This design was run with modified .lib files in place of the original ASAP7 PDK's. Gate delays, capacitances and power were changed (see the excerpt below), so these are not the results of the original ASAP7. The PDK's .lef, .gds and wire RC files are unchanged.

### src/rtl/lattice_bank_scheduler.sv
// -----------------------------------------------------------------------------
// lattice_bank_scheduler
//
// Shares the 9-bank D2Q9 lattice BRAM array between the compute-engine
// write-back port and a frame readout that streams all DEPTH cells over
// AXI-Stream. Owns the (registered) bank address, write enable and write data.
// A 2-entry output buffer absorbs the 1-cycle BRAM read latency so the stream
// sustains one beat per cycle and never drops data under backpressure.
//
// Ports:
//   m00_axis_aclk / m00_axis_aresetn : clock, asynchronous active-low reset
//   frame_ready                      : single-cycle request to stream a frame
//   wr_valid / wr_ready              : write-back handshake (ready only in IDLE)
//   wr_addr / wr_data                : write cell index and 9-lane data
//   bram_addr / bram_we / bram_wdata : registered shared bank controls
//   bram_rdata                       : bank read data, valid the cycle after issue
//   m00_axis_t*                      : AXI-Stream master (tstrb all ones)
//   busy                             : readout in progress
//   frame_done                       : one-cycle pulse after the last beat
//
// Build option: define LBS_FRAME_QUEUE_EN to remember one frame request that
// arrives during a readout and start it immediately after the current frame.
// -----------------------------------------------------------------------------
`timescale 1ns/1ps
module lattice_bank_scheduler #(
    parameter int DATA_WIDTH    = 16,
    parameter int LANES         = 9,
    parameter int DEPTH         = 2500,
    parameter int ADDRESS_WIDTH = 12
) (
    input  logic                            m00_axis_aclk,
    input  logic                            m00_axis_aresetn,
    input  logic                            frame_ready,
    input  logic                            wr_valid,
    output logic                            wr_ready,
    input  logic [ADDRESS_WIDTH-1:0]        wr_addr,
    input  logic [LANES*DATA_WIDTH-1:0]     wr_data,
    output logic [ADDRESS_WIDTH-1:0]        bram_addr,
    output logic                            bram_we,
    output logic [LANES*DATA_WIDTH-1:0]     bram_wdata,
    input  logic [LANES*DATA_WIDTH-1:0]     bram_rdata,
    output logic                            m00_axis_tvalid,
    input  logic                            m00_axis_tready,
    output logic [LANES*DATA_WIDTH-1:0]     m00_axis_tdata,
    output logic [LANES*DATA_WIDTH/8-1:0]   m00_axis_tstrb,
    output logic                            m00_axis_tlast,
    output logic                            busy,
    output logic                            frame_done
);
    localparam int W = LANES * DATA_WIDTH;
    localparam logic [ADDRESS_WIDTH-1:0] LAST_ADDR = ADDRESS_WIDTH'(DEPTH - 1);

    typedef enum logic [1:0] {
        ST_IDLE  = 2'd0,
        ST_READ  = 2'd1,
        ST_DRAIN = 2'd2
    } state_t;

    state_t                   state_q, state_d;
    logic [ADDRESS_WIDTH-1:0] cnt_q, cnt_d;
    logic                     inflight_q, inflight_d;
    logic                     inflight_last_q, inflight_last_d;
    logic [ADDRESS_WIDTH-1:0] bram_addr_q, bram_addr_d;
    logic                     bram_we_q, bram_we_d;
    logic [W-1:0]             bram_wdata_q, bram_wdata_d;
    logic                     busy_q, busy_d;
    logic                     frame_done_q, frame_done_d;
`ifdef LBS_FRAME_QUEUE_EN
    logic                     pending_q, pending_d;
`endif

    // Output buffer: two slots, pointer pair plus occupancy count.
    logic [W-1:0]             buf_data_q [2];
    logic                     buf_last_q [2];
    logic                     wr_ptr_q, rd_ptr_q;
    logic [1:0]               count_q;

    logic                     push_s, pop_s, issue_ok_s, wr_ready_s;
    logic [2:0]               occ_s;

    // Data returning from the bank always lands in the buffer; room is
    // reserved at issue time so a push can never find the buffer full.
    assign push_s     = inflight_q;
    assign pop_s      = (count_q != 2'd0) && m00_axis_tready;
    assign occ_s      = {1'b0, count_q} + {2'b00, inflight_q} - {2'b00, pop_s};
    assign issue_ok_s = (occ_s < 3'd2);

    // Next-state, bank control and readout sequencing.
    always_comb begin
        state_d         = state_q;
        cnt_d           = cnt_q;
        inflight_d      = 1'b0;
        inflight_last_d = 1'b0;
        bram_addr_d     = bram_addr_q;
        bram_we_d       = 1'b0;
        bram_wdata_d    = bram_wdata_q;
        busy_d          = busy_q;
        frame_done_d    = 1'b0;
        wr_ready_s      = 1'b0;
`ifdef LBS_FRAME_QUEUE_EN
        pending_d       = pending_q;
`endif
        case (state_q)
            ST_IDLE: begin
                // A frame request takes priority; the write stalls that cycle.
                wr_ready_s = !frame_ready;
                if (frame_ready) begin
                    state_d = ST_READ;
                    cnt_d   = '0;
                    busy_d  = 1'b1;
                end else if (wr_valid) begin
                    bram_we_d    = 1'b1;
                    bram_addr_d  = wr_addr;
                    bram_wdata_d = wr_data;
                end else begin
                    bram_we_d = 1'b0;
                end
            end
            ST_READ: begin
`ifdef LBS_FRAME_QUEUE_EN
                if (frame_ready) pending_d = 1'b1;
                else             pending_d = pending_q;
`endif
                if (issue_ok_s) begin
                    bram_addr_d     = cnt_q;
                    cnt_d           = cnt_q + ADDRESS_WIDTH'(1);
                    inflight_d      = 1'b1;
                    inflight_last_d = (cnt_q == LAST_ADDR);
                    if (cnt_q == LAST_ADDR) state_d = ST_DRAIN;
                    else                    state_d = ST_READ;
                end else begin
                    state_d = ST_READ;
                end
            end
            ST_DRAIN: begin
                if (pop_s && buf_last_q[rd_ptr_q]) begin
                    frame_done_d = 1'b1;
`ifdef LBS_FRAME_QUEUE_EN
                    if (pending_q || frame_ready) begin
                        state_d   = ST_READ;
                        cnt_d     = '0;
                        busy_d    = 1'b1;
                        pending_d = 1'b0;
                    end else begin
                        state_d = ST_IDLE;
                        busy_d  = 1'b0;
                    end
`else
                    state_d = ST_IDLE;
                    busy_d  = 1'b0;
`endif
                end else begin
`ifdef LBS_FRAME_QUEUE_EN
                    if (frame_ready) pending_d = 1'b1;
                    else             pending_d = pending_q;
`endif
                    state_d = ST_DRAIN;
                end
            end
            default: begin
                state_d = ST_IDLE;
                busy_d  = 1'b0;
            end
        endcase
    end

    // Control state registers.
    always_ff @(posedge m00_axis_aclk or negedge m00_axis_aresetn) begin
        if (!m00_axis_aresetn) begin
            state_q         <= ST_IDLE;
            cnt_q           <= '0;
            inflight_q      <= 1'b0;
            inflight_last_q <= 1'b0;
            bram_addr_q     <= '0;
            bram_we_q       <= 1'b0;
            bram_wdata_q    <= '0;
            busy_q          <= 1'b0;
            frame_done_q    <= 1'b0;
`ifdef LBS_FRAME_QUEUE_EN
            pending_q       <= 1'b0;
`endif
        end else begin
            state_q         <= state_d;
            cnt_q           <= cnt_d;
            inflight_q      <= inflight_d;
            inflight_last_q <= inflight_last_d;
            bram_addr_q     <= bram_addr_d;
            bram_we_q       <= bram_we_d;
            bram_wdata_q    <= bram_wdata_d;
            busy_q          <= busy_d;
            frame_done_q    <= frame_done_d;
`ifdef LBS_FRAME_QUEUE_EN
            pending_q       <= pending_d;
`endif
        end
    end

    // Output buffer storage and pointers.
    always_ff @(posedge m00_axis_aclk or negedge m00_axis_aresetn) begin
        if (!m00_axis_aresetn) begin
            for (int i = 0; i < 2; i++) begin
                buf_data_q[i] <= '0;
                buf_last_q[i] <= 1'b0;
            end
            wr_ptr_q <= 1'b0;
            rd_ptr_q <= 1'b0;
            count_q  <= 2'd0;
        end else begin
            if (push_s) begin
                buf_data_q[wr_ptr_q] <= bram_rdata;
                buf_last_q[wr_ptr_q] <= inflight_last_q;
                wr_ptr_q             <= ~wr_ptr_q;
            end
            if (pop_s) begin
                rd_ptr_q <= ~rd_ptr_q;
            end
            count_q <= count_q + {1'b0, push_s} - {1'b0, pop_s};
        end
    end

    assign wr_ready        = wr_ready_s;
    assign bram_addr       = bram_addr_q;
    assign bram_we         = bram_we_q;
    assign bram_wdata      = bram_wdata_q;
    assign m00_axis_tvalid = (count_q != 2'd0);
    assign m00_axis_tdata  = buf_data_q[rd_ptr_q];
    assign m00_axis_tlast  = (count_q != 2'd0) && buf_last_q[rd_ptr_q];
    assign m00_axis_tstrb  = {(W/8){1'b1}};
    assign busy            = busy_q;
    assign frame_done      = frame_done_q;

    lattice_bank_scheduler_chk u_chk (
        .clk_i    (m00_axis_aclk),
        .rst_ni   (m00_axis_aresetn),
        .count_i  (count_q),
        .push_i   (push_s),
        .pop_i    (pop_s)
    );
endmodule

// Buffer safety properties kept apart from the datapath.
module lattice_bank_scheduler_chk (
    input logic       clk_i,
    input logic       rst_ni,
    input logic [1:0] count_i,
    input logic       push_i,
    input logic       pop_i
);
    a_no_overflow: assert property (@(posedge clk_i) disable iff (!rst_ni)
        !(count_i == 2'd2 && push_i && !pop_i));
    a_count_range: assert property (@(posedge clk_i) disable iff (!rst_ni)
        count_i != 2'd3);
endmodule

### config.mk
export PLATFORM = asap7
export DESIGN_NAME = lattice_bank_scheduler
export DESIGN_NICKNAME = d
export VERILOG_FILES = /design/src/rtl/lattice_bank_scheduler.sv
export SDC_FILE = /design/constraint.sdc
export NUM_CORES = 1
export LEC_CHECK = 0
export BUFFER_PORTS_ARGS = -buffer_cell BUFx2_ASAP7_75t_R
export CAP_MARGIN = 20
export CORE_AREA = 0.8 0.8 26.5 26.7
export CORNER = TC
export CTS_CLUSTER_DIAMETER = 10
export CTS_CLUSTER_SIZE = 25
export DETAILED_ROUTE_END_ITERATION = 7
export DIE_AREA = 0 0 27.3 27.5
export PLACE_DENSITY_LB_ADDON = 0.25
export SYNTH_ARGS = -nofsm -noshare
export SYNTH_HDL_FRONTEND = slang
export SYNTH_SLANG_ARGS = --single-unit
export TC_NLDM_LIB_FILES = /design/modified/asap7sc7p5t_AO_RVT_TT_nldm_211120.lib /design/modified/asap7sc7p5t_INVBUF_RVT_TT_nldm_220122.lib /design/modified/asap7sc7p5t_OA_RVT_TT_nldm_211120.lib /design/modified/asap7sc7p5t_SIMPLE_RVT_TT_nldm_211120.lib /design/modified/asap7sc7p5t_SEQ_RVT_TT_nldm_220123.lib
### constraint.sdc
# times in ps, capacitances in fF
create_clock -name m00_axis_aclk -period 210 [get_ports m00_axis_aclk]
set_clock_uncertainty 10 [all_clocks]
set_input_delay 10.5 -clock m00_axis_aclk [delete_from_list [all_inputs] [get_ports m00_axis_aclk]]
set_output_delay 10.5 -clock m00_axis_aclk [all_outputs]
set_load 2 [all_outputs]
### asap7_excerpts/config.mk
# Excerpt of asap7/config.mk
# A value set with ?= is a default, which the design's own settings replace.
export DONT_USE_CELLS          = *x1p*_ASAP7* *xp*_ASAP7*
export DONT_USE_CELLS          += SDF* ICG*
export IO_PLACER_H             ?= M4
export IO_PLACER_V             ?= M5
export PLACE_DENSITY ?= 0.60
export MIN_ROUTING_LAYER       ?= M2
export MIN_CLK_ROUTING_LAYER   ?= M4
export MAX_ROUTING_LAYER       ?= M7
### asap7_excerpts/tech.lef
# Excerpt of asap7/lef/asap7_tech_1x_201209.lef
LAYER M1
  TYPE ROUTING ;
  DIRECTION VERTICAL ;
  PITCH 0.036 ;
  WIDTH 0.018 ;
END M1
LAYER M2
  TYPE ROUTING ;
  DIRECTION HORIZONTAL ;
  WIDTH 0.018 ;
  PITCH 0.045 0.036 ;
END M2
LAYER M3
  TYPE ROUTING ;
  DIRECTION VERTICAL ;
  PITCH 0.036 ;
  WIDTH 0.018 ;
END M3
LAYER M4
  TYPE ROUTING ;
  DIRECTION HORIZONTAL ;
  PITCH 0.048 ;
  WIDTH 0.024 ;
END M4
LAYER M5
  TYPE ROUTING ;
  DIRECTION VERTICAL ;
  PITCH 0.048 ;
  WIDTH 0.024 ;
END M5
LAYER M6
  TYPE ROUTING ;
  DIRECTION HORIZONTAL ;
  PITCH 0.064 ;
  WIDTH 0.032 ;
END M6
LAYER M7
  TYPE ROUTING ;
  DIRECTION VERTICAL ;
  PITCH 0.064 ;
  WIDTH 0.032 ;
  TYPE ROUTING ;
  DIRECTION VERTICAL ;
END M7
# Excerpt of asap7/lef/asap7sc7p5t_28_R_1x_220121a.lef
SITE asap7sc7p5t
  CLASS CORE ;
  SIZE 0.054 BY 0.270 ;
END asap7sc7p5t
### asap7_excerpts/setRC.tcl
# Excerpt of asap7/setRC.tcl
# Resistance in kohm and capacitance in fF, per um of wire. Final timing uses extracted values instead.
set_layer_rc -layer M2 -resistance 4.62311E-02 -capacitance 1.84542E-01
set_layer_rc -layer M3 -resistance 3.63251E-02 -capacitance 1.53955E-01
set_layer_rc -layer M4 -resistance 2.03083E-02 -capacitance 1.89434E-01
set_layer_rc -layer M5 -resistance 1.93005E-02 -capacitance 1.71593E-01
set_layer_rc -layer M6 -resistance 1.18619E-02 -capacitance 1.76146E-01
set_layer_rc -layer M7 -resistance 1.25311E-02 -capacitance 1.47030E-01
set_wire_rc -signal -resistance 3.23151E-02 -capacitance 1.73323E-01
set_wire_rc -clock -resistance 5.13971E-02 -capacitance 1.44549E-01
### asap7_excerpts/modified/cells.lib
/* Modified .lib (not the original ASAP7 values) */
/* An excerpt, not the whole library; the values are the modified ones that the flow read. It holds,
   for a selection of cell families, the type with the most instances after synthesis of run 1. It
   also covers part of the worst setup path after layout of run 1. Delay tables are given for some
   arcs of that path, cut to the rows and columns near its slews and loads. Of an arc's conditions,
   only those that set its delay on the path are kept. The other tables are samples, cut to their
   first index points. All files have the units and conditions of the first. Other cells, attributes
   and tables are omitted. */
/* /design/modified/asap7sc7p5t_AO_RVT_TT_nldm_211120.lib (modified) */
library (asap7sc7p5t_AO_RVT_TT_nldm_211120) {
  delay_model : table_lookup;
  capacitive_load_unit (1,ff);
  leakage_power_unit : "1pW";
  time_unit : "1ps";
  voltage_unit : "1V";
  nom_voltage : 0.7;
  lu_table_template (delay_template_7x7_x1) {
    variable_1 : input_net_transition;
    variable_2 : total_output_net_capacitance;
  }
  power_lut_template (power_template_7x7_x1) {
    variable_1 : input_transition_time;
    variable_2 : total_output_net_capacitance;
  }
  cell (AO21x1_ASAP7_75t_R) {
    area : 0.08748;
    leakage_power () {
      value : 245.093;
    }
    pin (Y) {
      direction : output;
      function : "(A1 * A2) + (B)";
      timing () {
        related_pin : "A1";
        timing_sense : positive_unate;
        timing_type : combinational;
        cell_rise (delay_template_7x7_x1) {
          index_1 ("5, 10");
          index_2 ("0.72, 1.44");
          values ( \
            "13.4628, 16.1052", \
            "14.3574, 16.9985" \
          );
        }
      }
      internal_power () {
        related_pin : "B";
        when : "(!A1 * !A2)";
        rise_power (power_template_7x7_x1) {
          index_1 ("5, 10, 20");
          index_2 ("0.72, 1.44");
          values ( \
            "0.185972, 0.193432", \
            "0.178318, 0.185356", \
            "0.170818, 0.17675" \
          );
        }
      }
    }
    pin (A1) {
      direction : input;
      capacitance : 0.572706;
      rise_capacitance : 0.572706;
      fall_capacitance : 0.563903;
    }
    pin (A2) {
      direction : input;
      capacitance : 0.587121;
      rise_capacitance : 0.587121;
      fall_capacitance : 0.586698;
    }
    pin (B) {
      direction : input;
      capacitance : 0.587859;
      rise_capacitance : 0.581445;
      fall_capacitance : 0.587859;
    }
  }
}
/* /design/modified/asap7sc7p5t_INVBUF_RVT_TT_nldm_220122.lib (modified) */
library (asap7sc7p5t_INVBUF_RVT_TT_nldm_211120) {
  lu_table_template (delay_template_7x7_x1) {
    variable_1 : input_net_transition;
    variable_2 : total_output_net_capacitance;
  }
  cell (BUFx12f_ASAP7_75t_R) {
    area : 0.26244;
    pin (Y) {
      direction : output;
      function : "A";
      timing () {
        related_pin : "A";
        timing_sense : positive_unate;
        timing_type : combinational;
        cell_fall (delay_template_7x7_x1) {
          index_1 ("5, 10, 20, 40");
          index_2 ("5.76, 11.52, 23.04");
          values ( \
            "15.7655, 18.0552, 21.8747", \
            "17.5778, 19.8737, 23.7119", \
            "20.9738, 23.2613, 27.073", \
            "26.7611, 29.1242, 33.0412" \
          );
        }
      }
    }
    pin (A) {
      direction : input;
      capacitance : 1.94459;
      rise_capacitance : 1.94459;
      fall_capacitance : 1.94337;
    }
  }
  cell (BUFx2_ASAP7_75t_R) {
    area : 0.0729;
    leakage_power () {
      value : 272.852;
    }
    pin (Y) {
      direction : output;
      function : "A";
    }
    pin (A) {
      direction : input;
      capacitance : 0.443452;
      rise_capacitance : 0.443452;
      fall_capacitance : 0.443411;
    }
  }
  cell (BUFx3_ASAP7_75t_R) {
    area : 0.08748;
    pin (Y) {
      direction : output;
      function : "A";
      timing () {
        related_pin : "A";
        timing_sense : positive_unate;
        timing_type : combinational;
        cell_rise (delay_template_7x7_x1) {
          index_1 ("5, 10, 20");
          index_2 ("1.44, 2.88");
          values ( \
            "14.8758, 17.2107", \
            "16.5948, 18.918", \
            "19.7873, 22.0875" \
          );
        }
      }
    }
    pin (A) {
      direction : input;
      capacitance : 0.52256;
      rise_capacitance : 0.52256;
      fall_capacitance : 0.52254;
    }
  }
  cell (BUFx6f_ASAP7_75t_R) {
    area : 0.1458;
    pin (Y) {
      direction : output;
      function : "A";
      timing () {
        related_pin : "A";
        timing_sense : positive_unate;
        timing_type : combinational;
        cell_fall (delay_template_7x7_x1) {
          index_1 ("10, 20, 40");
          index_2 ("2.88, 5.76, 11.52");
          values ( \
            "17.1552, 19.3381, 22.9925", \
            "20.6226, 22.7745, 26.4293", \
            "26.4555, 28.7142, 32.496" \
          );
        }
      }
    }
    pin (A) {
      direction : input;
      capacitance : 0.998382;
      rise_capacitance : 0.997403;
      fall_capacitance : 0.998382;
    }
  }
  cell (INVx1_ASAP7_75t_R) {
    area : 0.04374;
    leakage_power () {
      value : 107.433;
    }
    pin (Y) {
      direction : output;
      function : "!A";
      timing () {
        related_pin : "A";
        timing_sense : negative_unate;
        timing_type : combinational;
        cell_rise (delay_template_7x7_x1) {
          index_1 ("5, 10, 20");
          index_2 ("0.72, 1.44, 2.88");
          values ( \
            "4.21336, 6.00316, 9.50105", \
            "5.30661, 7.0857, 10.5609", \
            "7.07185, 9.31385, 12.9104" \
          );
        }
      }
    }
    pin (A) {
      direction : input;
      capacitance : 0.551736;
      rise_capacitance : 0.551736;
      fall_capacitance : 0.551486;
    }
  }
}
/* /design/modified/asap7sc7p5t_OA_RVT_TT_nldm_211120.lib (modified) */
library (asap7sc7p5t_OA_RVT_TT_nldm_211120) {
  lu_table_template (delay_template_7x7_x1) {
    variable_1 : input_net_transition;
    variable_2 : total_output_net_capacitance;
  }
  cell (OA21x2_ASAP7_75t_R) {
    area : 0.10206;
    leakage_power () {
      value : 240.06;
    }
    pin (Y) {
      direction : output;
      function : "(A1 * B) + (A2 * B)";
      timing () {
        related_pin : "B";
        timing_sense : positive_unate;
        timing_type : combinational;
        when : "(A1 * !A2)";
        cell_rise (delay_template_7x7_x1) {
          index_1 ("5, 10, 20");
          index_2 ("1.44, 2.88");
          values ( \
            "16.3446, 19.1029", \
            "17.2077, 19.9647", \
            "18.9243, 21.6769" \
          );
        }
      }
    }
    pin (A1) {
      direction : input;
      capacitance : 0.532497;
      rise_capacitance : 0.525259;
      fall_capacitance : 0.532497;
    }
    pin (A2) {
      direction : input;
      capacitance : 0.561495;
      rise_capacitance : 0.560567;
      fall_capacitance : 0.561495;
    }
    pin (B) {
      direction : input;
      capacitance : 0.549748;
      rise_capacitance : 0.549748;
      fall_capacitance : 0.542507;
    }
  }
}
/* /design/modified/asap7sc7p5t_SIMPLE_RVT_TT_nldm_211120.lib (modified) */
library (asap7sc7p5t_SIMPLE_RVT_TT_nldm_211120) {
  lu_table_template (delay_template_7x7_x1) {
    variable_1 : input_net_transition;
    variable_2 : total_output_net_capacitance;
  }
  power_lut_template (power_template_7x7_x1) {
    variable_1 : input_transition_time;
    variable_2 : total_output_net_capacitance;
  }
  cell (AND2x2_ASAP7_75t_R) {
    area : 0.08748;
    leakage_power () {
      value : 350.499;
    }
    pin (Y) {
      direction : output;
      function : "(A * B)";
      timing () {
        related_pin : "A";
        timing_sense : positive_unate;
        timing_type : combinational;
        cell_rise (delay_template_7x7_x1) {
          index_1 ("5, 10, 20");
          index_2 ("1.44, 2.88, 5.76");
          values ( \
            "19.6216, 23.2398, 29.5261", \
            "20.8447, 24.452, 30.7625", \
            "23.1758, 26.7769, 33.0713" \
          );
        }
      }
    }
    pin (A) {
      direction : input;
      capacitance : 0.521992;
      rise_capacitance : 0.521992;
      fall_capacitance : 0.507711;
    }
    pin (B) {
      direction : input;
      capacitance : 0.568428;
      rise_capacitance : 0.568107;
      fall_capacitance : 0.568428;
    }
  }
  cell (NAND2x1_ASAP7_75t_R) {
    area : 0.08748;
    leakage_power () {
      value : 141.415;
    }
    pin (Y) {
      direction : output;
      function : "(!A) + (!B)";
      timing () {
        related_pin : "A";
        timing_sense : negative_unate;
        timing_type : combinational;
        cell_rise (delay_template_7x7_x1) {
          index_1 ("10, 20, 40");
          index_2 ("1.44, 2.88");
          values ( \
            "12.1232, 16.733", \
            "15.0036, 19.6705", \
            "20.2562, 25.7162" \
          );
        }
      }
    }
    pin (A) {
      direction : input;
      capacitance : 0.851557;
      rise_capacitance : 0.851557;
      fall_capacitance : 0.820415;
    }
    pin (B) {
      direction : input;
      capacitance : 0.851685;
      rise_capacitance : 0.850405;
      fall_capacitance : 0.851685;
    }
  }
  cell (NOR2x1_ASAP7_75t_R) {
    area : 0.08748;
    leakage_power () {
      value : 128.018;
    }
    pin (Y) {
      direction : output;
      function : "(!A * !B)";
      timing () {
        related_pin : "A";
        timing_sense : negative_unate;
        timing_type : combinational;
        cell_rise (delay_template_7x7_x1) {
          index_1 ("5, 10");
          index_2 ("0.72, 1.44, 2.88");
          values ( \
            "9.8759, 12.8614, 18.7428", \
            "11.4759, 14.4849, 20.3969" \
          );
        }
      }
      internal_power () {
        related_pin : "B";
        rise_power (power_template_7x7_x1) {
          index_1 ("5, 10, 20");
          index_2 ("0.72, 1.44");
          values ( \
            "0.348964, 0.355803", \
            "0.3379, 0.348424", \
            "0.330304, 0.335911" \
          );
        }
      }
    }
    pin (A) {
      direction : input;
      capacitance : 0.851156;
      rise_capacitance : 0.819182;
      fall_capacitance : 0.851156;
    }
    pin (B) {
      direction : input;
      capacitance : 0.864603;
      rise_capacitance : 0.864603;
      fall_capacitance : 0.862503;
    }
  }
  cell (OR2x2_ASAP7_75t_R) {
    area : 0.08748;
    leakage_power () {
      value : 235.792;
    }
    pin (Y) {
      direction : output;
      function : "(A) + (B)";
      timing () {
        related_pin : "A";
        timing_sense : positive_unate;
        timing_type : combinational;
        cell_rise (delay_template_7x7_x1) {
          index_1 ("5, 10");
          index_2 ("1.44, 2.88, 5.76");
          values ( \
            "13.8307, 16.3526, 20.864", \
            "15.1494, 17.6833, 22.1967" \
          );
        }
      }
    }
    pin (A) {
      direction : input;
      capacitance : 0.521919;
      rise_capacitance : 0.510322;
      fall_capacitance : 0.521919;
    }
    pin (B) {
      direction : input;
      capacitance : 0.536387;
      rise_capacitance : 0.536387;
      fall_capacitance : 0.535146;
    }
  }
  cell (TIEHIx1_ASAP7_75t_R) {
    area : 0.04374;
    leakage_power () {
      value : 2.08686;
    }
    pin (H) {
      direction : output;
      function : "1";
    }
  }
  cell (XNOR2x2_ASAP7_75t_R) {
    area : 0.16038;
    leakage_power () {
      value : 309.863;
    }
    pin (Y) {
      direction : output;
      function : "(A * B) + (!A * !B)";
      timing () {
        related_pin : "A";
        timing_sense : positive_unate;
        timing_type : combinational;
        when : "B";
        cell_rise (delay_template_7x7_x1) {
          index_1 ("5, 10, 20");
          index_2 ("1.44, 2.88");
          values ( \
            "19.8862, 23.2423", \
            "20.9348, 24.2904", \
            "22.9763, 26.3209" \
          );
        }
      }
    }
    pin (A) {
      direction : input;
      capacitance : 0.836483;
      rise_capacitance : 0.832818;
      fall_capacitance : 0.836483;
    }
    pin (B) {
      direction : input;
      capacitance : 0.808699;
      rise_capacitance : 0.808699;
      fall_capacitance : 0.718762;
    }
  }
}
/* /design/modified/asap7sc7p5t_SEQ_RVT_TT_nldm_220123.lib (modified) */
library (asap7sc7p5t_SEQ_RVT_TT_nldm_220123) {
  lu_table_template (delay_template_7x7) {
    variable_1 : input_net_transition;
    variable_2 : total_output_net_capacitance;
  }
  power_lut_template (passive_power_template_7x1) {
    variable_1 : input_transition_time;
  }
  cell (DFFASRHQNx1_ASAP7_75t_R) {
    area : 0.37908;
    leakage_power () {
      value : 349.152;
    }
    pin (QN) {
      direction : output;
      function : "IQN";
      timing () {
        related_pin : "CLK";
        timing_sense : non_unate;
        timing_type : rising_edge;
        cell_fall (delay_template_7x7) {
          index_1 ("5, 10, 20, 40");
          index_2 ("1.44, 2.88");
          values ( \
            "37.2051, 43.0183", \
            "38.3091, 44.1251", \
            "40.4588, 46.276", \
            "44.0844, 49.9033" \
          );
        }
      }
    }
    pin (CLK) {
      direction : input;
      capacitance : 0.384206;
      rise_capacitance : 0.384206;
      fall_capacitance : 0.38271;
      internal_power () {
        when : "(!D * !RESETN * !SETN * !QN)";
        rise_power (passive_power_template_7x1) {
          index_1 ("5, 10");
          values ( \
            "0.432563, 0.427855" \
          );
        }
      }
    }
    pin (D) {
      direction : input;
      capacitance : 0.466194;
      rise_capacitance : 0.466194;
      fall_capacitance : 0.463767;
    }
    pin (RESETN) {
      direction : input;
      capacitance : 0.614026;
      rise_capacitance : 0.614026;
      fall_capacitance : 0.611979;
    }
    pin (SETN) {
      direction : input;
      capacitance : 0.895944;
      rise_capacitance : 0.894109;
      fall_capacitance : 0.895944;
    }
    ff (IQN,IQNN) {
      clear : "!SETN";
      clocked_on : "CLK";
      next_state : "!D";
      preset : "!RESETN";
    }
  }
}
(results with the modified .lib)
Word level (Yosys, flattened, before mapping)
Cells that the tools add are included.

Logic and storage cells: 88. Bits in registers: 469. Bits of input ports: 305.

Reductions and logical operators: 12. Bitwise operators: 6. Add/sub/neg operators: 5. Muxes and demuxes: 37. Magnitude comparators: 4. Eq/ne operators: 8.

Operator list (number): $mux W144 (4); $bwmux W288 (1); $demux W144 S1 (1); $mux W12 (5); $pmux W12 S2 (2); $mux W1 (16); $add A12 B1 Y12 const B (1); $eq A12 B12 Y1 const B (1); $ne A2 B2 Y1 const B (5); $reduce_and A3 Y1 (3); $mux W2 (4); $pmux W2 S3 (1); $ge A2 B2 Y1 const B (2); $logic_and A1 B1 Y1 (4); $not A1 Y1 (4); $not A1 Y2 (2); $reduce_and A4 Y1 (1); $reduce_bool A2 Y1 (2); $add A2 B1 Y3 (1); $lt A3 B2 Y1 const B (1); $pmux W1 S3 (1); $sub A3 B1 Y3 (1); $add A2 B1 Y2 (1); $bwmux W2 (1); other kinds (7) (7).

Logic depth before layout (Yosys ltp)
Gate-level depths: netlist of run 1.

Word-level depth: 7. Depth in mapped cells: 9. Mapped depth without buffers: 7.

Least setup slack after synthesis of run 1
No wires, ideal clock.

Path kind: flip-flop to flip-flop. From: register state_q[0]. To: register inflight_last_q. Stages on the path, launching flop included: 7. Setup time: 12.0 ps. Slack: -3.8 ps. Period minus slack after synthesis: 213.8 ps. Data required time: 188.0 ps. Arrival time: 191.8 ps. Buffers on the path: 1. Path through: DFFASRHQNx1 > BUFx6f > INVx2 > AND4x1 > AND4x1 > AND5x1 > AND2x2.

Cells in the longest elaborated chain, start to end: 2.

RTL lines: start: declaration (line 59) `state_t state_q, state_d;`; start signal: assignment (line 183) `state_q <= state_d;`; $eq A2 B1 Y1 (line 103) `case (state_q)`; $mux W1 (line 103); named net inflight_last_d (line 62) `logic inflight_last_q, inflight_last_d;`; end signal: assignment (line 186) `inflight_last_q <= inflight_last_d;`; end: declaration (line 62).

The timed path passes the listed nets, and every way through them passes these cells. A chain may end at the register's enable or synchronous reset.

Final worst setup path of run 1
From: register rd_ptr_q. To: output m00_axis_tdata[61].

Cells in the longest elaborated chain, start to end: 4.

RTL lines: start: declaration (line 75) `logic wr_ptr_q, rd_ptr_q;`; start signal: assignment (line 215) `rd_ptr_q <= ~rd_ptr_q;`; $not A1 Y2 (not written as such) (line 226) `assign m00_axis_tdata = buf_data_q[rd_ptr_q];`; $mux W144 (not written as such) (3 in a row) (line 226); end: declaration (line 44) `output logic [LANES*DATA_WIDTH-1:0] m00_axis_tdata,`.

Every way passes these cells. The select of a mux whose other input is x is not followed.

Cells and area after synthesis of run 1, for the excerpt's cell types
Cells by type: DFFASRHQNx1 (number 469, area 177.789 µm²); AO21x1 (number 450, area 39.366 µm²); INVx1 (number 324, area 14.172 µm²); NOR2x1 (number 292, area 25.544 µm²); NAND2x1 (number 164, area 14.347 µm²); OA21x2 (number 152, area 15.513 µm²); AND2x2 (number 148, area 12.947 µm²); BUFx2 (number 136, area 9.914 µm²); BUFx3 (number 15, area 1.312 µm²); OR2x2 (number 5, area 0.437 µm²); BUFx6f (number 4, area 0.583 µm²); XNOR2x2 (number 2, area 0.321 µm²); TIEHIx1 (number 1, area 0.044 µm²); other types (14) (number 66, area 7.261 µm²); all cells (number 2228, area 319.550 µm²).

Slew, load and delay along the final worst setup path of run 1
Extracted parasitics: loads include the wires, and delays are computed at the effective capacitance, not at the whole load.

Path kind: flip-flop to output port. Clock arrival at the launching flip-flop: 91.9 ps.

Arc by arc: DFFASRHQNx1 (arc CLK -> QN, edge in and out rise -> fall, wire delay to the input 0.0 ps, input transition 15.3 ps, output load 2.32 fF, arc delay 42.9 ps); BUFx6f (arc A -> Y, edge in and out fall -> fall, wire delay to the input 0.2 ps, input transition 22.3 ps, output load 9.19 fF, arc delay 24.7 ps); BUFx12f (arc A -> Y, edge in and out fall -> fall, wire delay to the input 2.2 ps, input transition 17.6 ps, output load 13.69 fF, arc delay 22.2 ps); BUFx12f (arc A -> Y, edge in and out fall -> fall, wire delay to the input 2.2 ps, input transition 15.8 ps, output load 8.12 fF, arc delay 19.9 ps); NAND2x1 (arc A -> Y, edge in and out fall -> rise, wire delay to the input 2.0 ps, input transition 12.0 ps, output load 1.70 fF, arc delay 13.4 ps); OA21x2 (arc B -> Y, edge in and out rise -> rise, wire delay to the input 0.4 ps, input transition 17.6 ps, output load 1.33 fF, arc delay 18.3 ps); BUFx3 (arc A -> Y, edge in and out rise -> rise, wire delay to the input 0.2 ps, input transition 8.8 ps, output load 2.68 fF, arc delay 18.0 ps).

Arrival time: 259.0 ps. Data required time: 189.5 ps. Slack: -69.5 ps.

(results with the modified .lib)
==> results.toml, run 1 <==
[finish]
layout_commonest_cell = "BUFx2"
fillers = 2003
area_growth_pct = 65.2
diodes = 0
layout.cells.non_filler = 4980
drive_above_1_share_pct = 54.3
final_cell_mix = "BUFx2 (1,864), TIEHIx1 (487), DFFASRHQNx1 (469), AO21x1 (449), INVx1 (324)"
num-nets-final = 5034
final_util_pct = 80.2
stdcell_area_sq_um = 528

[floorplan]
pin_count = 629
coreArea_sq_um = 658
start_util_pct = 48.6
die_y_microns = 27.5
placementRows = 95
die_area_sq_um = 751
dieWidth_microns = 27.3

[power]
power_density_mw_per_mm2 = 38400
power_leakage_nw = 779
ir_worst_vdd_mv = 23.8

[routing]
routedWlPerCell_microns = 2.60
viasPerCell = 6.84
first_pass_iters = 4
drt_iter0_markers = 874
vias = 34100
routed_wirelength_microns = 12900
drc = 0
ant_nets = 0

[logic_synthesis]
ys_types = 27
yosysSeqAreaShare_pct = 55.6
netlist_area_sq_um = 320
postSynthCellCount = 2228
synth.avg_cell_area_sq_um = 0.143
synth_top_area_share_pct = 55.6
yosys.area.top_type = "DFFASRHQNx1"
yosys_warnings = 1
synth-seq-cells = 469
synth.area.top_cells = "DFFASRHQNx1 (56%), AO21x1 (12%), NOR2x1 (8.0%), OA21x2 (4.9%), NAND2x1 (4.5%)"

[min_path]
hold_path_class = "primary input to flip-flop"

[timing]
rsz0062_at_grt = "true"
finalSetupTns_ps = -9420
finalMaxSlewViolations = 0
finalCritPeriodShare_pct = 133
setup_viol = 244
fmax_mhz = 3580
setup_slack_ps = -69.5
timing.hold.ws_ps = 5.66
hold_violations = 0
slew-limit-headroom_pct = 14.2
period_needed_ps = 280
worstMarginPinSlew_ps = 275

[critical_path]
r2r_slack_ps = -18
cp_max_fo = 8
startpoint_type = "flip-flop"
cp.required_ps = 190
crit_type = "flip-flop to output pin"
cp-end-kind = "output pin"
cp_data_arrival_time_ps = 259

[place]
placed_cells = 3518
postPlaceCellArea_sq_um = 394
hpwl_microns = 6110
gp_congestion = 0.611
portBuffers = 610

[clocking]
cts_max_path_buffers = 3
htreeDepth = 1
root_buffer = "BUFx8"
worstSkewPairLatency_ps = 94
cts.clk_slew.worst_paths_ps = 15
tritoncts = "done"
clock-sinks = 469
numCtsBuffers = 27

[global_routing]
grt_overflow_total = 0
gr-usage-all-layers_pct = 14.2
grt_pass1_wl_microns = 13900
first_global_vias = 26400
grt_max_degree = 58

[flow_run]
cap_violations = 0

[outcome]
violations = "negative setup slack"
outcome = "finished, violations left"
-- power breakdown --
group	total (mW)	internal (mW)	switching, mW	leakage (nW)
combinational	11.2	7.75	3.47	656
sequential	6.25	5.55	0.696	91.1
clock	2.77	1.86	0.908	32.0
-- flip-flops by register name (all words and copies together), names as in the netlist, 2 cells and up --
name        cells
bram_addr      12
count_q         2
state_q         2
cnt_q          12
bram_wdata    144
buf_last_q      2
buf_data_q    288
-- timing repair --
item,4_1_cts,5_1_grt
hold endpoints to repair,929,189
resized for setup,89,369
cloned,2,27
hold buffers,715,654
endpoints found under the setup margin,147,265
setup buffers,2,21
pin swaps,5,60
-- worst max-delay path: stages (launching register included) --
cell,delay (ps)
DFFASRHQNx1,43
BUFx6f,25
BUFx12f,22
BUFx12f,20
NAND2x1,13
OA21x2,18
BUFx3,18
-- cell families (layout without fill, tap and decap cells) --
kind of cell / Yosys count / in the layout / share of synthesized area, %
buffers and inverters: 484 / 2512 / 8.28
XOR/XNOR: 3 / 3 / 0.151
other: 1 / 487 / 0.0137
flip-flops: 469 / 469 / 55.6
AND/OR/NAND/NOR: 634 / 634 / 17.5
AO/OA/AOI/OAI: 637 / 637 / 18.5
-- worst paths after layout --
check | start | to | cells past startpoint
min in group asynchronous | m00_axis_aresetn | buf_data_q[30] | 6
setup / recovery | rd_ptr_q | m00_axis_tdata[61] | 6
hold reg to reg | bram_addr[6] | bram_addr[6] | 1
hold / removal | bram_rdata[143] | buf_data_q[143] | 6
setup reg to reg | rd_ptr_q | state_q[1] | 9
max in group asynchronous | m00_axis_aresetn | bram_wdata[47] | 7
-- layer usage --
layer  vias up  track usage (%)  wire length (microns)
M6           8                0                     13
M2       17500             30.6                   3200
M1       11400                -                      -
M5          22             3.85                    879
M3        4388             29.9                   6590
M4         758             5.78                   2230
M7           -                0                     14
-- stage by stage --
stage	power, mW	setup slack [ps]
floorplan	11.8	-2.18
global placement	13.9	9.06
detailed placement	14.0	6.03
CTS	17.6	-65.9
global route	20.6	-79.7
finish	20.2	-69.5
-- Yosys cell counts --
cell           n
AND2x2       148
AND3x1         8
AND3x4         1
AND4x1         5
AND5x1         1
AO21x1       450
AO33x2         1
AOI21x1       15
BUFx2        136
BUFx3         15
BUFx4f         3
BUFx6f         4
DFFASRHQNx1  469
INVx1        324
INVx2          2
NAND2x1      164
NAND2x2        1
NOR2x1       292
OA211x2       15
OA21x2       152
OAI21x1        4
OR2x2          5
OR3x1          5
OR4x1          4
TIEHIx1        1
XNOR2x2        2
XOR2x2         1
-- area by class of cell --
| class | count | area, sq um | share of cell area, % |
|---|---|---|---|
| timing repair buffer | 2144 | 177 | 33.5 |
| tap | 238 | 6.94 | 1.32 |
| sequential | 469 | 178 | 33.7 |
| tie | 487 | 21.3 | 4.04 |
| multi-input combinational | 1274 | 119 | 22.5 |
| inverter | 326 | 14.3 | 2.71 |
| clock buffer | 29 | 8.62 | 1.63 |
| clock inverter | 13 | 3.31 | 0.627 |
Note: power is estimated with default switching activity, not from simulation.
==> run 2, diff against run 1 <==
CORE_AREA = 0.8 0.8 36.7 36.9   (was 0.8 0.8 26.5 26.7)
DIE_AREA = 0 0 37.5 37.7   (was 0 0 27.3 27.5)
(results with the modified .lib)
==> run 2 against run 1 <==
Net effect:
- combinational power shrank 4%
- sequential power is 0.8% lower
- the run still ends with negative setup slack unresolved
- register-to-register slack improved by 9 ps
- cell area increased by 0.44%
- power up 1.3%
==> results.toml, run 2 (synthesis results as in run 1) <==
[outcome]
outcome = "finished, violations left"
violations = "negative setup slack"

[routing]
drt_iter0_markers = 385
viasPerCell = 5.83
routedWlPerCell_microns = 1.99
first_pass_iters = 4
routed_wirelength_microns = 10100
drc = 0
vias = 29600
ant_nets = 0

[global_routing]
first_global_vias = 25000
grt_pass1_wl_microns = 14000
grt_max_degree = 44
grt_overflow_total = 0
gr-usage-all-layers_pct = 7.78

[floorplan]
placementRows = 133
coreArea_sq_mm = 0.00129
start_util_pct = 24.8
dieWidth_microns = 37.5
die_y_microns = 37.7
die_area_sq_mm = 0.00141
pin_count = 629

[timing]
fmax_mhz = 3630
finalMaxSlewViolations = 0
setup_viol = 245
finalSetupTns_ps = -8789
slew-limit-headroom_pct = 30.8
hold_violations = 0
rsz0062_at_grt = "true"
finalCritPeriodShare_pct = 131
worstMarginPinSlew_ps = 221
period_needed_ps = 276
setup_slack_ps = -65.6

[place]
hpwl_microns = 6690
gp_congestion = 0.565
portBuffers = 610
placed_cells = 3632

[critical_path]
cp_common_cell = "BUFx6f"
crit_slowest_cell = "DFFASRHQNx1"
cp_data_arrival_time_ps = 255
rr_worst_depth = 6
cp_max_fo = 10
cp_slowest_stage_delay_ps = 37
path_cells = "BUFx6f > BUFx12f > BUFx6f > NAND2x1 > OA21x2 > BUFx2"
reg2reg_to = "bram_wdata[54]"
crit_type = "flip-flop to output pin"
startpoint_type = "flip-flop"
r2r_slack_ps = -9
cp-end-kind = "output pin"
rr_startpoint = "state_q[0]"
cp.required_ps = 190

[finish]
seqCellArea_sq_um = 178
layout_commonest_cell = "BUFx2"
layout.cells.non_filler = 5076
top_register = "buf_data_q"
multiInputGateArea_sq_um = 119
final_cell_mix = "BUFx2 (1,857), TIEHIx1 (487), DFFASRHQNx1 (469), AO21x1 (450), INVx1 (324)"
largest_reg_flops = 288
fillers = 5992
diodes = 0
num-nets-final = 5024
area_growth_pct = 65.9
drive_above_1_share_pct = 54.3

[min_path]
holdPathStages = 6
min_to = "frame_done"
min_from = "m00_axis_tready"
hold_path_class = "primary input to flip-flop"

[clocking]
clock-sinks = 469
worstSkewPairLatency_ps = 87
numCtsBuffers = 34
root_buffer = "BUFx8"
htreeDepth = 2
tritoncts = "done"
cts.clk_slew.worst_paths_ps = 15
cts_max_path_buffers = 3

[power]
power_leakage_nw = 767
power_density_mw_per_mm2 = 38700
ir_worst_vdd_mv = 12.8

[flow_run]
cap_violations = 0
run 2: how the worst max path moves through the flow:
stage / startpoint / endpoint / slack (ps) / cells past startpoint
floorplan: state_q[0] / bram_addr[10] / -2 / 9
global placement: inflight_q / buf_data_q[257] / 3 / 6
detailed placement: inflight_q / buf_data_q[195] / 2 / 6
CTS: rd_ptr_q / m00_axis_tdata[33] / -76 / 6
global route: rd_ptr_q / m00_axis_tdata[110] / -85 / 6
finish: rd_ptr_q / m00_axis_tdata[110] / -66 / 6
run 2: layer usage:
metal  up-vias  routed length [microns]  GRT usage [%]
M7           -                        0              0
M2       16100                     3830           17.7
M5           2                      298           1.73
M3        1773                     4660           14.4
M6           0                        0              0
M1       11400                        -              -
M4         310                     1310           4.67
run 2: through the flow:
stage	setup WS [ps]	hold WS, ps	util, %	power [mW]	instance area, sq um
floorplan	-2.18	-13.0	-	11.8	341
global placement	3.32	18.1	31.0	14.3	399
detailed placement	1.81	18.0	31.0	14.3	399
CTS	-76.3	-65.6	36.8	19.0	474
global route	-85.5	2.20	41.2	21.1	530
finish	-65.6	9.42	41.2	20.5	530
run 2: power breakdown:
group          total [mW]  internal, mW  switching [mW]
clock                3.50          2.50            1.00
sequential           6.20          5.56           0.636
combinational        10.8          7.61            3.21
run 2: repair_timing:
item / in CTS / in global routing
setup buffers: 3 / 0
hold endpoints to repair: 856 / 175
endpoints found under the setup margin: 156 / 347
gates resized for setup: 112 / 260
pin swaps: 5 / 50
hold buffers: 742 / 619
gates cloned: 9 / 12
run 2: cell type report:
type                            instances  area share [%]
Tap cell                              333            1.83
Clock inverter                         21           0.767
Timing Repair Buffer                 2127            32.5
Inverter                              326            2.70
Tie cell                              487            4.02
Multi-Input combinational cell       1274            22.4
Clock buffer                           39            2.18
Sequential cell                       469            33.5
run 2: worst max-delay path: cells and delay by family, from the launching register on:
family,cells,cell delay (ps)
buf+inv,4,94
flops,1,37
compound gates,1,16
simple gates,1,11
==> run 3, diff against run 2 <==
==> constraint.sdc (replaced) <==
# times in ps, capacitances in fF
create_clock -name m00_axis_aclk -period 210 [get_ports m00_axis_aclk]
set_clock_uncertainty 10 [all_clocks]
set_input_delay 42 -clock m00_axis_aclk [delete_from_list [all_inputs] [get_ports m00_axis_aclk]]
set_output_delay 42 -clock m00_axis_aclk [all_outputs]
set_load 2 [all_outputs]
(results with the modified .lib)
==> run 3 against run 2 <==
Net effect:
- the run still ends with negative setup slack unresolved
- global-route usage is 0.19 points lower
- via count down 8.9%
- hold slack lost 3.6 ps
- cell count shrank 11%
- register-to-register slack got worse by 11 ps
- utilization decreased by 3.5 points
- wire length is 8.7% lower
- largest power group unchanged
==> results.toml, run 3 (synthesis results as in run 1) <==
[timing]
slew-limit-headroom_pct = 59.2
hold_violations = 0
timing.hold.ws_ps = 5.78
finalCritPeriodShare_pct = 145
fmax_mhz = 3280
setup_viol = 210
worstMarginPinSlew_ps = 130
rsz0062_at_grt = "true"
period_needed_ps = 305
setup_slack_ps = -95.0
finalMaxSlewViolations = 0

[place]
dp_slack_ps = -17.2
gp_congestion = 0.574
portBuffers = 610
hpwl_microns = 6610

[routing]
first_pass_iters = 4
routedWlPerCell_microns = 2.05
vias = 26900
wl_m4_microns = 1270
drt_iter0_markers = 517
wl_m3_microns = 4030
drc = 0
maxUsedRoutingLayer = "M6"
ant_nets = 0
viasPerCell = 5.99
routed_wirelength_microns = 9220
m2_length_microns = 3650

[critical_path]
cp-end-kind = "output pin"
crit_slowest_cell = "DFFASRHQNx1"
cp_slowest_stage_delay_ps = 37
path_cells = "BUFx6f > BUFx12f > BUFx12f > BUFx12f > NAND2x2 > OA21x2 > BUFx6f"
cp_common_cell = "BUFx12f"
cp.required_ps = 158
crit_type = "flip-flop to output pin"
cp_data_arrival_time_ps = 253
startpoint_type = "flip-flop"
cp_max_fo = 6

[clocking]
clock-sinks = 469
tritoncts = "done"
numCtsBuffers = 34
worstSkewPairLatency_ps = 89
cts.clk_slew.worst_paths_ps = 16
htreeDepth = 2
cts_max_path_buffers = 3
root_buffer = "BUFx8"

[global_routing]
gr-usage-all-layers_pct = 7.59
grt_overflow_total = 0
grt_max_degree = 46
grt_pass1_wl_microns = 13700
first_global_vias = 25000

[finish]
fillers = 6290
largest_reg_flops = 288
num-nets-final = 4445
diodes = 0
final_cell_mix = "BUFx2 (1,309), TIEHIx1 (487), DFFASRHQNx1 (469), AO21x1 (450), INVx1 (323)"
layout_commonest_cell = "BUFx2"
area_growth_pct = 51.8
final_util_pct = 37.7
drive_above_1_share_pct = 47.2
top_register = "buf_data_q"

[floorplan]
die_y_microns = 37.7
dieWidth_microns = 37.5
placementRows = 133
pin_count = 629
die_area_sq_mm = 0.00141
start_util_pct = 24.8
coreArea_sq_mm = 0.00129

[power]
power_leakage_nw = 683
power_density_mw_per_mm2 = 40900
power.total_mw = 19.8
ir_worst_vdd_mv = 12.9

[min_path]
hold_path_class = "primary input to asynchronous set/reset pin"

[outcome]
outcome = "finished, violations left"
violations = "negative setup slack"

[flow_run]
cap_violations = 0
[run 3: changes by cell type in the layout (fill, tap and decap cells not counted), sizes merged]
cell,before,now
INV,339,336
BUF,2166,1589
CKINVDC,8,10
[run 3: stage by stage]
step	setup TNS [ps]	instances	area, sq um
floorplan	-304	2714	341
global placement	-1440	3645	400
detailed placement	-1491	3645	400
CTS	-15225	4469	480
global route	-17437	4498	485
finish	-12924	4498	485
[run 3: final timing paths]
path,start,to,slack [ps],cells past startpoint
setup / recovery,rd_ptr_q,m00_axis_tdata[50],-95,7
hold / removal,m00_axis_aresetn,bram_wdata[129],6,3
setup reg to reg,state_q[0],inflight_last_q,-20,6
hold reg to reg,bram_addr[9],bram_addr[9],27,1
max in group asynchronous,m00_axis_aresetn,bram_addr[4],103,3
min in group m00_axis_aclk,wr_valid,bram_wdata[44],8,4
[run 3: where the power goes]
group | switching [mW] | total [mW] | internal [mW] | leakage, nW
sequential | 0.600 | 6.16 | 5.56 | 91.1
combinational | 3.09 | 10.1 | 7.04 | 549
clock | 0.987 | 3.52 | 2.53 | 43.7
total | 4.68 | 19.8 | 15.1 | 683
[run 3: worst max-delay path: cells and delay by family, from the launching register on]
kind                   cells  cell delay (ps)
and+or+nand+nor            1                9
DFF                        1               37
buffers and inverters      5               95
AOI/OAI and AO/OA          1               19
[run 3: layout make-up]
type / instances / area [sq um] / area share (%)
Tap cell: 333 / 9.71 / 2.00
Sequential cell: 469 / 178 / 36.7
Inverter: 326 / 14.3 / 2.95
Timing Repair Buffer: 1548 / 129 / 26.5
Tie cell: 487 / 21.3 / 4.39
Multi-Input combinational cell: 1274 / 117 / 24.1
Clock inverter: 20 / 4.34 / 0.896
Clock buffer: 41 / 11.8 / 2.43
[run 3: routing by layer]
metal | global-route usage (%) | vias to the layer above
M1 | - | 10200
M2 | 18.1 | 14700
M3 | 13.9 | 1666
M4 | 3.94 | 298
M5 | 1.61 | 10
M6 | 0 | 0
M7 | 0 | -
[run 3: what timing repair did]
item,CTS,global route
setup buffers,7,4
gates cloned,12,8
hold buffers,746,17
hold endpoints to repair,511,10
pin swaps,15,12
resized for setup,190,74
endpoints found under the setup margin,457,614
